[config.mk]
export PLATFORM = asap7
export DESIGN_NAME = sgen
export DESIGN_NICKNAME = d
export VERILOG_FILES = /design/src/rtl/sgen_pkg.sv /design/src/rtl/sgen_shreg.sv /design/src/rtl/sgen.sv
export SDC_FILE = /design/constraint.sdc
export NUM_CORES = 1
export LEC_CHECK = 0
export BUFFER_PORTS_ARGS = -buffer_cell BUFx2_ASAP7_75t_R
export CORE_MARGIN = 1.2
export CORE_UTILIZATION = 45
export CORNER = TC
export DETAILED_ROUTE_END_ITERATION = 16
export HOLD_SLACK_MARGIN = 2.0
export PLACE_DENSITY = 0.72
export SKIP_LAST_GASP = 1
export SLEW_MARGIN = 20
export SYNTH_ARGS = -nofsm -noshare
export SYNTH_HDL_FRONTEND = slang
export SYNTH_SLANG_ARGS = --single-unit
export TNS_END_PERCENT = 1
[constraint.sdc]
# times in ps, capacitances in fF
create_clock -name ck -period 310 [get_ports ck]
set_clock_uncertainty 10 [all_clocks]
set_input_delay 0 -clock ck [delete_from_list [all_inputs] [get_ports ck]]
set_output_delay 0 -clock ck [all_outputs]
set_load 5 [all_outputs]
[src/rtl/sgen_pkg.sv]
// Shared definitions for the serial pattern generator: state encoding and
// the legal range of the WIDTH parameter.
package sgen_pkg;

   localparam int WIDTH_MIN = 2;
   localparam int WIDTH_MAX = 32;

   // Sized so that the bit counter can reach WIDTH_MAX-1.
   localparam int CNT_W = $clog2(WIDTH_MAX);

   typedef logic [1:0] state_t;

   localparam state_t IDLE  = 2'b00;
   localparam state_t SHIFT = 2'b01;
   localparam state_t PAR   = 2'b10;
   localparam state_t DONE  = 2'b11;

endpackage

[src/rtl/sgen_shreg.sv]
// Loadable left-shift register for sgen; with SGEN_PARITY_EN defined it also
// keeps the odd-parity bit of the value captured at load time.
module sgen_shreg
   import sgen_pkg::*;
#(
   parameter int WIDTH = 8
) (
   input  logic             ck,
   input  logic             reset,
   input  logic             load,
   input  logic             shift,
   input  logic [WIDTH-1:0] din,
`ifdef SGEN_PARITY_EN
   output logic             parity,
`endif
   output logic             msb
);

   logic [WIDTH-1:0] sreg;

   always_ff @(posedge ck or posedge reset) begin
      if (reset) begin
         sreg <= '0;
      end else if (load) begin
         sreg <= din;
      end else if (shift) begin
         sreg <= {sreg[WIDTH-2:0], 1'b0};
      end
   end

   assign msb = sreg[WIDTH-1];

`ifdef SGEN_PARITY_EN
   // Parity is latched at load because the shift register contents change.
   logic par_q;

   always_ff @(posedge ck or posedge reset) begin
      if (reset) begin
         par_q <= 1'b0;
      end else if (load) begin
         par_q <= ~^din;
      end
   end

   assign parity = par_q;
`endif

endmodule

[src/rtl/sgen.sv]
// Serial pattern generator: sends a WIDTH-bit pattern MSB first on o.
// Optional odd-parity trailer enabled by defining SGEN_PARITY_EN.
module sgen
   import sgen_pkg::*;
#(
   parameter int   WIDTH      = 8,
   parameter logic IDLE_LEVEL = 1'b0
) (
   input  logic             ck,
   input  logic             reset,
   input  logic             start,
   input  logic [WIDTH-1:0] pattern,
   output logic             o,
   output logic             valid,
   output logic             busy,
   output logic             done
);

   localparam logic [CNT_W-1:0] LAST_BIT = CNT_W'(WIDTH - 1);

   generate
      if (WIDTH < WIDTH_MIN || WIDTH > WIDTH_MAX) begin : g_bad_width
         $error("sgen: WIDTH out of range");
      end
   endgenerate

   state_t           state;
   logic [CNT_W-1:0] cnt;
   logic             load;
   logic             shift;
   logic             msb;
`ifdef SGEN_PARITY_EN
   logic             parity;
`endif

   assign load  = (state == IDLE) && start;
   assign shift = (state == SHIFT);

   sgen_shreg #(
      .WIDTH (WIDTH)
   ) u_shreg (
      .ck     (ck),
      .reset  (reset),
      .load   (load),
      .shift  (shift),
      .din    (pattern),
`ifdef SGEN_PARITY_EN
      .parity (parity),
`endif
      .msb    (msb)
   );

   // Start is only honoured in IDLE, so DONE plus IDLE always separate transfers.
   always_ff @(posedge ck or posedge reset) begin
      if (reset) begin
         state <= IDLE;
         cnt   <= '0;
      end else begin
         case (state)
            IDLE: begin
               if (start) begin
                  state <= SHIFT;
                  cnt   <= '0;
               end
            end
            SHIFT: begin
               cnt <= cnt + CNT_W'(1);
               if (cnt == LAST_BIT) begin
`ifdef SGEN_PARITY_EN
                  state <= PAR;
`else
                  state <= DONE;
`endif
               end
            end
`ifdef SGEN_PARITY_EN
            PAR: begin
               state <= DONE;
            end
`endif
            DONE: begin
               state <= IDLE;
            end
            default: begin
               state <= IDLE;
            end
         endcase
      end
   end

   always_comb begin
      o     = IDLE_LEVEL;
      valid = 1'b0;
      busy  = 1'b0;
      done  = 1'b0;
      case (state)
         SHIFT: begin
            o     = msb;
            valid = 1'b1;
            busy  = 1'b1;
         end
`ifdef SGEN_PARITY_EN
         PAR: begin
            o     = parity;
            valid = 1'b1;
            busy  = 1'b1;
         end
`endif
         DONE: begin
            done = 1'b1;
            busy = 1'b1;
         end
         default: begin
            o = IDLE_LEVEL;
         end
      endcase
   end

endmodule

==> flow_metrics.env, run 1 <==
export IMPL_status="completed"
export IMPL_clkLatencyLatePin_ps=42
export IMPL_fin_setup_tns_ps=0
export IMPL_yosysTopAreaCell="DFFASRHQNx1"
export IMPL_cts_setup_buffers=0
export IMPL_intPower_mw=0.178
export IMPL_synth_xor_area_share_pct=0
export IMPL_setup_viol=0
export IMPL_synth_simple_area_share_pct=14.7
export IMPL_drt_wirelength_per_cell_um=1.26
export IMPL_ys_seq_elements=15
export IMPL_dp_hpwl_um=155
export IMPL_layout_worst_path_cycle_share_pct=79.4
export IMPL_cts_root_buf="BUFx2"
export IMPL_clk_pin_slew_worst_paths_ps=27
export IMPL_final_core_util_pct=63.6
export IMPL_cp_num_buf_inv=3
export IMPL_syn_inst=81
export IMPL_synth_comb_area_leader="compound AO/OA/AOI/OAI gates"
export IMPL_cp_end_kind="output port"
export IMPL_die_w_um=7.50
export IMPL_fill_cells=140
export IMPL_routed_via_count=861
export IMPL_critPathRequiredTime_ps=300
export IMPL_avgSynthCellArea_um2=0.145
export IMPL_io_pins=15
export IMPL_cp_top_family="buffers and inverters"
export IMPL_viasPerCell=5.28
export IMPL_ys_types=22
export IMPL_synth_compound_area_share_pct=24.8
export IMPL_grt_pass1_vias=867
export IMPL_regArea_um2=5.69
export IMPL_netlist_area_um2=11.7
export IMPL_yosys_warnings=1
export IMPL_mostFrequentLayoutCells="BUFx2, DFFASRHQNx1, TIEHIx1, INVx1, AO21x1"
export IMPL_drc=0
export IMPL_cp_max_fo=9
export IMPL_hold_path_class="in -> reg"
export IMPL_maxSlewHeadroom_pct=60.2
export IMPL_cts_resized=0
export IMPL_grt_pass1_wl_um=366
export IMPL_numCtsBuffers=3
export IMPL_synthAdderAreaFrac_pct=0
export IMPL_yosysTopAreaCellShare_pct=48.6
export IMPL_area_delta_synth_final_pct=32.5
export IMPL_gp_congestion=0.451
export IMPL_max_stage_delay_ps=78
export IMPL_synth_area_leaders="DFFASRHQNx1, AO21x1, NOR2x1"
export IMPL_r2r_setup_slack_ps=79
export IMPL_drt_m2_wl_um=82
export IMPL_fin_nets=139
export IMPL_drt_first_pass_iters=4
export IMPL_period_minus_slack_ps=246
export IMPL_start_kind="flop"
export IMPL_peakVddDrop_mv=7.82
export IMPL_switching_share_pct=42.3
export IMPL_switchingPower_mw=0.130
export IMPL_path_cells="BUFx3 -> NAND2x1 -> INVx2 -> BUFx2"
export IMPL_multi_input_area_um2=4.62
export IMPL_final_cell_area_um2=15.5
export IMPL_worst_pin_slew_ps=127
export IMPL_grt_start_max_net_pins=16
export IMPL_routed_wirelength_um=206
export IMPL_critPathKind="reg -> out"
export IMPL_drt_iter0_markers=12
export IMPL_antenna_left=0
export IMPL_detailed_place_area_um2=14.0
export IMPL_n_antenna_cell=0
export IMPL_clockBufferDepth=2
export IMPL_mostFrequentLayoutCell="BUFx2"
export IMPL_cts_sinks=15
export IMPL_drive_gt1_share_pct=37.8
export IMPL_h_tree_depth=1
export IMPL_rsz0062_at_grt="false"
export IMPL_leakagePower_nw=10.4
export IMPL_grt_usage_pct=4.90
export IMPL_die_h_um=7.50
export IMPL_wl_m4_um=14
export IMPL_p_clk_share_pct=10.0
export IMPL_initial_core_util_pct=48.0
export IMPL_core_rowCount=18
export IMPL_cts_tree="built"
export IMPL_grt_ovfl_total=0
export IMPL_io_buffers=14
export IMPL_coreArea_um2=24.4
export IMPL_yosysSeqAreaShare_pct=48.6
export IMPL_timing_hold_ws_ps=3.04
export IMPL_wl_m3_um=101
export IMPL_power_density_nw_per_um2=19900
export IMPL_slowest_stage="DFFASRHQNx1"
export IMPL_seqPwrFrac_pct=36.6
export IMPL_maxCapViolCount=0
export IMPL_cp_arrival_ps=236
export IMPL_combPwrFrac_pct=53.4
export IMPL_die_area_um2=56.3
export IMPL_slew_viol_final=0
export IMPL_hold_viol_final=0
export IMPL_fmax_mhz=4060
logic make-up (layout without fill, tap and decap cells):
family / count (synthesis) / after routing
simple gates: 19 / 19
compound gates: 26 / 26
other cells: 1 / 15
buf+inv: 20 / 52
flops: 15 / 15
flip-flops by register name (all words and copies together), names as in the netlist:
signal and flops:
u_shreg.sreg 8, cnt 5, state 2
cells in the mapped netlist (all sizes together):
cell type and instances:
AND3 6, AO21 10, AOI22 4, BUF 5
DFFASRHQN 15, INV 15, NAND2 2, NOR2 7
OA21 4, OA211 1, OAI21 4, OAI22 3
OR3 2, OR4 1, OR5 1, TIEHI 1
through the flow:
step                setup slack (ps)  total power, mW  std cells
floorplan                       80.1            0.255         95
global placement                86.6            0.268        142
global route                    55.1            0.322        163
CTS                             64.4            0.309        163
detailed placement              84.5            0.270        142
finish                          63.8            0.308        163
routing by layer:
metal | vias up | GRT usage (%) | share of wire [%]
M7 | - | 0 | 0
M6 | 0 | 0 | 0
M5 | 0 | 1.78 | 3.9
M4 | 9 | 1.74 | 6.8
M3 | 39 | 9.70 | 49
M2 | 468 | 10.7 | 40
M1 | 345 | - | -
timing repair:
action	in CTS	in global routing
hold buffers	17	0
endpoints found under the hold margin	23	0
endpoints found under the setup margin	0	0
area by class of cell:
cell class	count	share of cell area [%]
Multi-Input combinational cell	45	29.8
Timing Repair Buffer	33	15.7
Clock buffer	4	1.88
Tie cell	15	4.23
Inverter	15	4.98
Sequential cell	15	36.7
Tap cell	36	6.77
power by group through the flow:
stage / clock network [mW] / registers [mW] / logic (mW)
2_1_floorplan: 0 / 0.105 / 0.150
3_3_place_gp: 0 / 0.114 / 0.154
3_5_place_dp: 0 / 0.115 / 0.155
4_1_cts: 0.0312 / 0.113 / 0.165
5_1_grt: 0.0328 / 0.115 / 0.174
6_report: 0.0308 / 0.113 / 0.165
worst reg2reg max path, stage delays in order (launching register included):
cell	delay, ps
DFFASRHQNx1	89
OR5x1	63
OA211x2	39
AO21x2	25
final timing paths:
check                             endpoint  cells past startpoint             from
max in group asynchronous           cnt[2]                      4            reset
min in group asynchronous  u_shreg.sreg[2]                      4            reset
min                        u_shreg.sreg[0]                      4            start
max reg2reg                         cnt[4]                      3           cnt[0]
min reg2reg                u_shreg.sreg[3]                      1  u_shreg.sreg[3]
max                                  valid                      4         state[1]
(Power assumes the default switching activity.)
==> run 2: changes to the inputs <==
==> constraint.sdc (replaced) <==
# times in ps, capacitances in fF
create_clock -name ck -period 246 [get_ports ck]
set_clock_uncertainty 10 [all_clocks]
set_input_delay 0 -clock ck [delete_from_list [all_inputs] [get_ports ck]]
set_output_delay 0 -clock ck [all_outputs]
set_load 5 [all_outputs]
==> flow_metrics.env, run 2 (synthesis results as in run 1) <==
export IMPL_setup_viol=0
export IMPL_critPathRequiredTime_ps=236
export IMPL_coreArea_um2=24.4
export IMPL_drive_gt1_share_pct=41.0
export IMPL_setup_slack_ps=10.8
export IMPL_gp_congestion=0.460
export IMPL_io_buffers=14
export IMPL_mostFrequentLayoutCells="BUFx2, DFFASRHQNx1, TIEHIx1, INVx1, AO21x1"
export IMPL_drt_iter0_markers=10
export IMPL_critPathKind="reg -> out"
export IMPL_detailed_place_area_um2=14.2
export IMPL_maxSlewHeadroom_pct=60.3
export IMPL_stdcell_count=170
export IMPL_grt_pass1_wl_um=369
export IMPL_die_w_um=7.50
export IMPL_cp_end_kind="output port"
export IMPL_hold_viol_final=0
export IMPL_grt_pass1_vias=881
export IMPL_peakVddDrop_mv=11.0
export IMPL_die_area_um2=56.3
export IMPL_drt_wirelength_per_cell_um=1.26
export IMPL_hold_path_class="in -> async"
export IMPL_routed_wirelength_um=215
export IMPL_top_register="u_shreg.sreg"
export IMPL_wl_m4_um=13
export IMPL_drt_first_pass_iters=2
export IMPL_start_kind="flop"
export IMPL_antenna_left=0
export IMPL_cts_root_buf="BUFx2"
export IMPL_mostFrequentLayoutCell="BUFx2"
export IMPL_clockBufferDepth=2
export IMPL_top_regs="u_shreg.sreg x8, cnt x5, state x2"
export IMPL_largest_reg_flops=8
export IMPL_dp_cells=144
export IMPL_initial_core_util_pct=48.0
export IMPL_core_rowCount=18
export IMPL_fmax_mhz=4250
export IMPL_wl_m3_um=109
export IMPL_grt_usage_pct=5.00
export IMPL_io_pins=15
export IMPL_fin_setup_tns_ps=0
export IMPL_area_delta_synth_final_pct=38.1
export IMPL_leakagePower_nw=11.8
export IMPL_layout_worst_path_cycle_share_pct=95.6
export IMPL_reg2reg_depth=5
export IMPL_timing_hold_ws_ps=6.16
export IMPL_die_h_um=7.50
export IMPL_grt_start_max_net_pins=16
export IMPL_maxCapViolCount=0
export IMPL_r2r_setup_slack_ps=18
export IMPL_clkLatencyLatePin_ps=43
export IMPL_rsz0062_at_grt="false"
export IMPL_cts_sinks=15
export IMPL_fin_nets=146
export IMPL_routed_via_count=907
export IMPL_cts_tree="built"
export IMPL_final_cell_area_um2=16.2
export IMPL_drc=0
export IMPL_slew_viol_final=0
export IMPL_grt_ovfl_total=0
export IMPL_dp_slack_ps=25.3
export IMPL_period_minus_slack_ps=235
export IMPL_dp_hpwl_um=158
export IMPL_cp_arrival_ps=225
export IMPL_clk_pin_slew_worst_paths_ps=26
export IMPL_cp_max_fo=8
export IMPL_h_tree_depth=1
export IMPL_drt_m2_wl_um=82
export IMPL_power_density_nw_per_um2=25000
export IMPL_numCtsBuffers=3
export IMPL_status="completed"
export IMPL_worst_pin_slew_ps=127
export IMPL_n_antenna_cell=0
export IMPL_viasPerCell=5.34
==> run 2: final timing paths <==
path | startpoint | end
worst max-delay path | state[1] | o
max in group asynchronous | reset | cnt[2]
min in group ck | start | u_shreg.sreg[6]
worst min register to register | u_shreg.sreg[1] | u_shreg.sreg[1]
worst max register to register | state[0] | u_shreg.sreg[5]
worst min-delay path | reset | u_shreg.sreg[2]
==> run 2: layer usage <==
| layer | GRT usage (%) | up-vias | part of all wire, % |
|---|---|---|---|
| M1 | - | 359 | - |
| M2 | 9.95 | 493 | 38 |
| M3 | 10.5 | 43 | 51 |
| M4 | 1.45 | 12 | 6.0 |
| M5 | 2.45 | 0 | 4.2 |
| M6 | 0 | 0 | 0 |
| M7 | 0 | - | 0 |
==> run 2: area by class of cell <==
type                       count  area (µm²)
fill                         142        8.24
sequential                    15        5.69
multi-input combinational     45        4.62
timing repair buffer          40        3.09
tap                           36        1.05
inverter                      15       0.773
tie                           15       0.656
clock buffer                   4       0.292
==> run 2: critical path, stage by stage (launching register included) <==
cell and delay, ps:
DFFASRHQNx1 80, BUFx6f 32, NAND2x1 25, NOR2x1 14, BUFx2 29
==> run 2: power breakdown <==
| group | switching, mW | internal [mW] | leakage (nW) |
|---|---|---|---|
| registers | 0.0277 | 0.110 | 2.48 |
| clock network | 0.0225 | 0.0165 | 0.273 |
| logic | 0.117 | 0.110 | 9.01 |
==> run 2: repair_timing <==
item	CTS	global route
gates resized for setup	0	2
hold buffers	18	0
endpoints found under the setup margin	0	2
setup buffers	0	4
hold endpoints to repair	23	0
==> run 2: stage by stage <==
step | total power [mW] | util [%]
finish | 0.404 | 66.2
global route | 0.422 | 66.2
CTS | 0.397 | 64.6
detailed placement | 0.347 | 58.0
global placement | 0.344 | 58.0
floorplan | 0.322 | -
==> run 3: changes to the inputs <==
--- a/config.mk
+++ b/config.mk
@@ -12,6 +12,7 @@
 export DETAILED_ROUTE_END_ITERATION = 16
 export HOLD_SLACK_MARGIN = 2.0
 export PLACE_DENSITY = 0.72
+export RECOVER_POWER = 100
 export SKIP_LAST_GASP = 1
 export SLEW_MARGIN = 20
 export SYNTH_ARGS = -nofsm -noshare
==> flow_metrics.env, run 3 (synthesis results as in run 1) <==
export IMPL_n_antenna_cell=0
export IMPL_cp_max_fo=8
export IMPL_grt_pass1_vias=881
export IMPL_drt_first_pass_iters=2
export IMPL_antenna_left=0
export IMPL_clk_pin_slew_worst_paths_ps=26
export IMPL_stdcell_count=170
export IMPL_cp_arrival_ps=225
export IMPL_status="completed"
export IMPL_grt_start_max_net_pins=16
export IMPL_viasPerCell=5.29
export IMPL_setup_viol=0
export IMPL_area_delta_synth_final_pct=37.6
export IMPL_top_register="u_shreg.sreg"
export IMPL_io_pins=15
export IMPL_clkLatencyLatePin_ps=43
export IMPL_io_buffers=14
export IMPL_use_m4_pct=1.45
export IMPL_use_m2_pct=9.95
export IMPL_grt_util_m3_pct=10.5
export IMPL_fin_setup_tns_ps=0
export IMPL_maxSlewHeadroom_pct=60.3
export IMPL_maxCapViolCount=0
export IMPL_routed_via_count=900
export IMPL_critPathKind="reg -> out"
export IMPL_grt_ovfl_total=0
export IMPL_coreArea_um2=24.4
export IMPL_period_minus_slack_ps=235
export IMPL_final_cell_area_um2=16.1
export IMPL_layout_worst_path_cycle_share_pct=95.6
export IMPL_initial_core_util_pct=48.0
export IMPL_mostFrequentLayoutCells="BUFx2, DFFASRHQNx1, TIEHIx1, INVx1, AO21x1"
export IMPL_core_rowCount=18
export IMPL_numCtsBuffers=3
export IMPL_hold_path_class="in -> async"
export IMPL_dp_cells=144
export IMPL_cts_root_buf="BUFx2"
export IMPL_slew_viol_final=0
export IMPL_power_total_mw=0.401
export IMPL_critPathRequiredTime_ps=236
export IMPL_drt_wirelength_per_cell_um=1.26
export IMPL_drc=0
export IMPL_dp_hpwl_um=158
export IMPL_setup_slack_ps=10.9
export IMPL_h_tree_depth=1
export IMPL_die_h_um=7.50
export IMPL_drive_gt1_share_pct=40.3
export IMPL_detailed_place_area_um2=14.2
export IMPL_dp_slack_ps=25.3
export IMPL_grt_usage_pct=5.00
export IMPL_largest_reg_flops=8
export IMPL_grt_pass1_wl_um=369
export IMPL_clockBufferDepth=2
export IMPL_peakVddDrop_mv=10.8
export IMPL_gp_congestion=0.460
export IMPL_mostFrequentLayoutCell="BUFx2"
export IMPL_die_w_um=7.50
export IMPL_top_regs="u_shreg.sreg x8, cnt x5, state x2"
export IMPL_fmax_mhz=4250
export IMPL_routed_wirelength_um=215
export IMPL_cp_end_kind="output port"
export IMPL_cts_tree="built"
export IMPL_busiest_layer="M3"
export IMPL_rsz0062_at_grt="false"
export IMPL_start_kind="flop"
export IMPL_drt_iter0_markers=10
export IMPL_fin_nets=146
export IMPL_cts_sinks=15
export IMPL_die_area_um2=56.3
export IMPL_worst_pin_slew_ps=127
export IMPL_power_density_nw_per_um2=24900
export IMPL_leakagePower_nw=11.6
export IMPL_hold_viol_final=0
==> run 3: cell types whose count changed in the layout (fill, tap and decap cells not counted) <==
cell   change
BUFx3      -2
INVx1      +1
BUFx2      +2
INVx3      -1
==> run 3: final cells by class <==
cell class	instances	area (µm²)
Tie cell	15	0.656
Fill cell	144	8.30
Clock buffer	4	0.292
Tap cell	36	1.05
Sequential cell	15	5.69
Multi-Input combinational cell	45	4.62
Inverter	15	0.744
Timing Repair Buffer	40	3.06
==> run 3: routing by layer <==
metal | vias up | wire, µm
M1 | 359 | -
M2 | 486 | 83
M3 | 43 | 108
M4 | 12 | 13
M5 | 0 | 9
M6 | 0 | 0
M7 | - | 0
==> run 3: what timing repair did <==
item | CTS | global route
gates resized for setup | 0 | 2
setup endpoints to repair | 0 | 2
hold buffers | 18 | 0
setup buffers | 0 | 4
endpoints found under the hold margin | 23 | 0
==> run 3: metrics by stage <==
stage          utilization [%]  hold slack [ps]
2_1_floorplan                -            -5.72
3_3_place_gp              58.0             12.2
3_5_place_dp              58.0             13.2
4_1_cts                   64.6             6.71
5_1_grt                   66.0             8.78
6_report                  66.0             6.11
==> run 3: critical path, cell delays in order (launching register included) <==
cell	delay (ps)
DFFASRHQNx1	80
BUFx6f	31
NAND2x1	25
NOR2x1	14
BUFx2	29
==> run 3: path summary, 6_finish.rpt <==
path	start	end	slack [ps]	depth (start not counted)
min in group ck	start	u_shreg.sreg[6]	8	4
setup reg to reg	state[0]	u_shreg.sreg[5]	19	5
hold reg to reg	u_shreg.sreg[1]	u_shreg.sreg[1]	47	1
max in group asynchronous	reset	cnt[2]	193	4
setup / recovery	state[1]	o	11	4
hold / removal	reset	u_shreg.sreg[2]	6	4
==> run 3: report_power, final <==
part / internal (mW) / switching, mW / total [mW]
Combinational: 0.108 / 0.116 / 0.224
Clock: 0.0165 / 0.0225 / 0.0390
Sequential: 0.110 / 0.0277 / 0.138
Total: 0.235 / 0.166 / 0.401
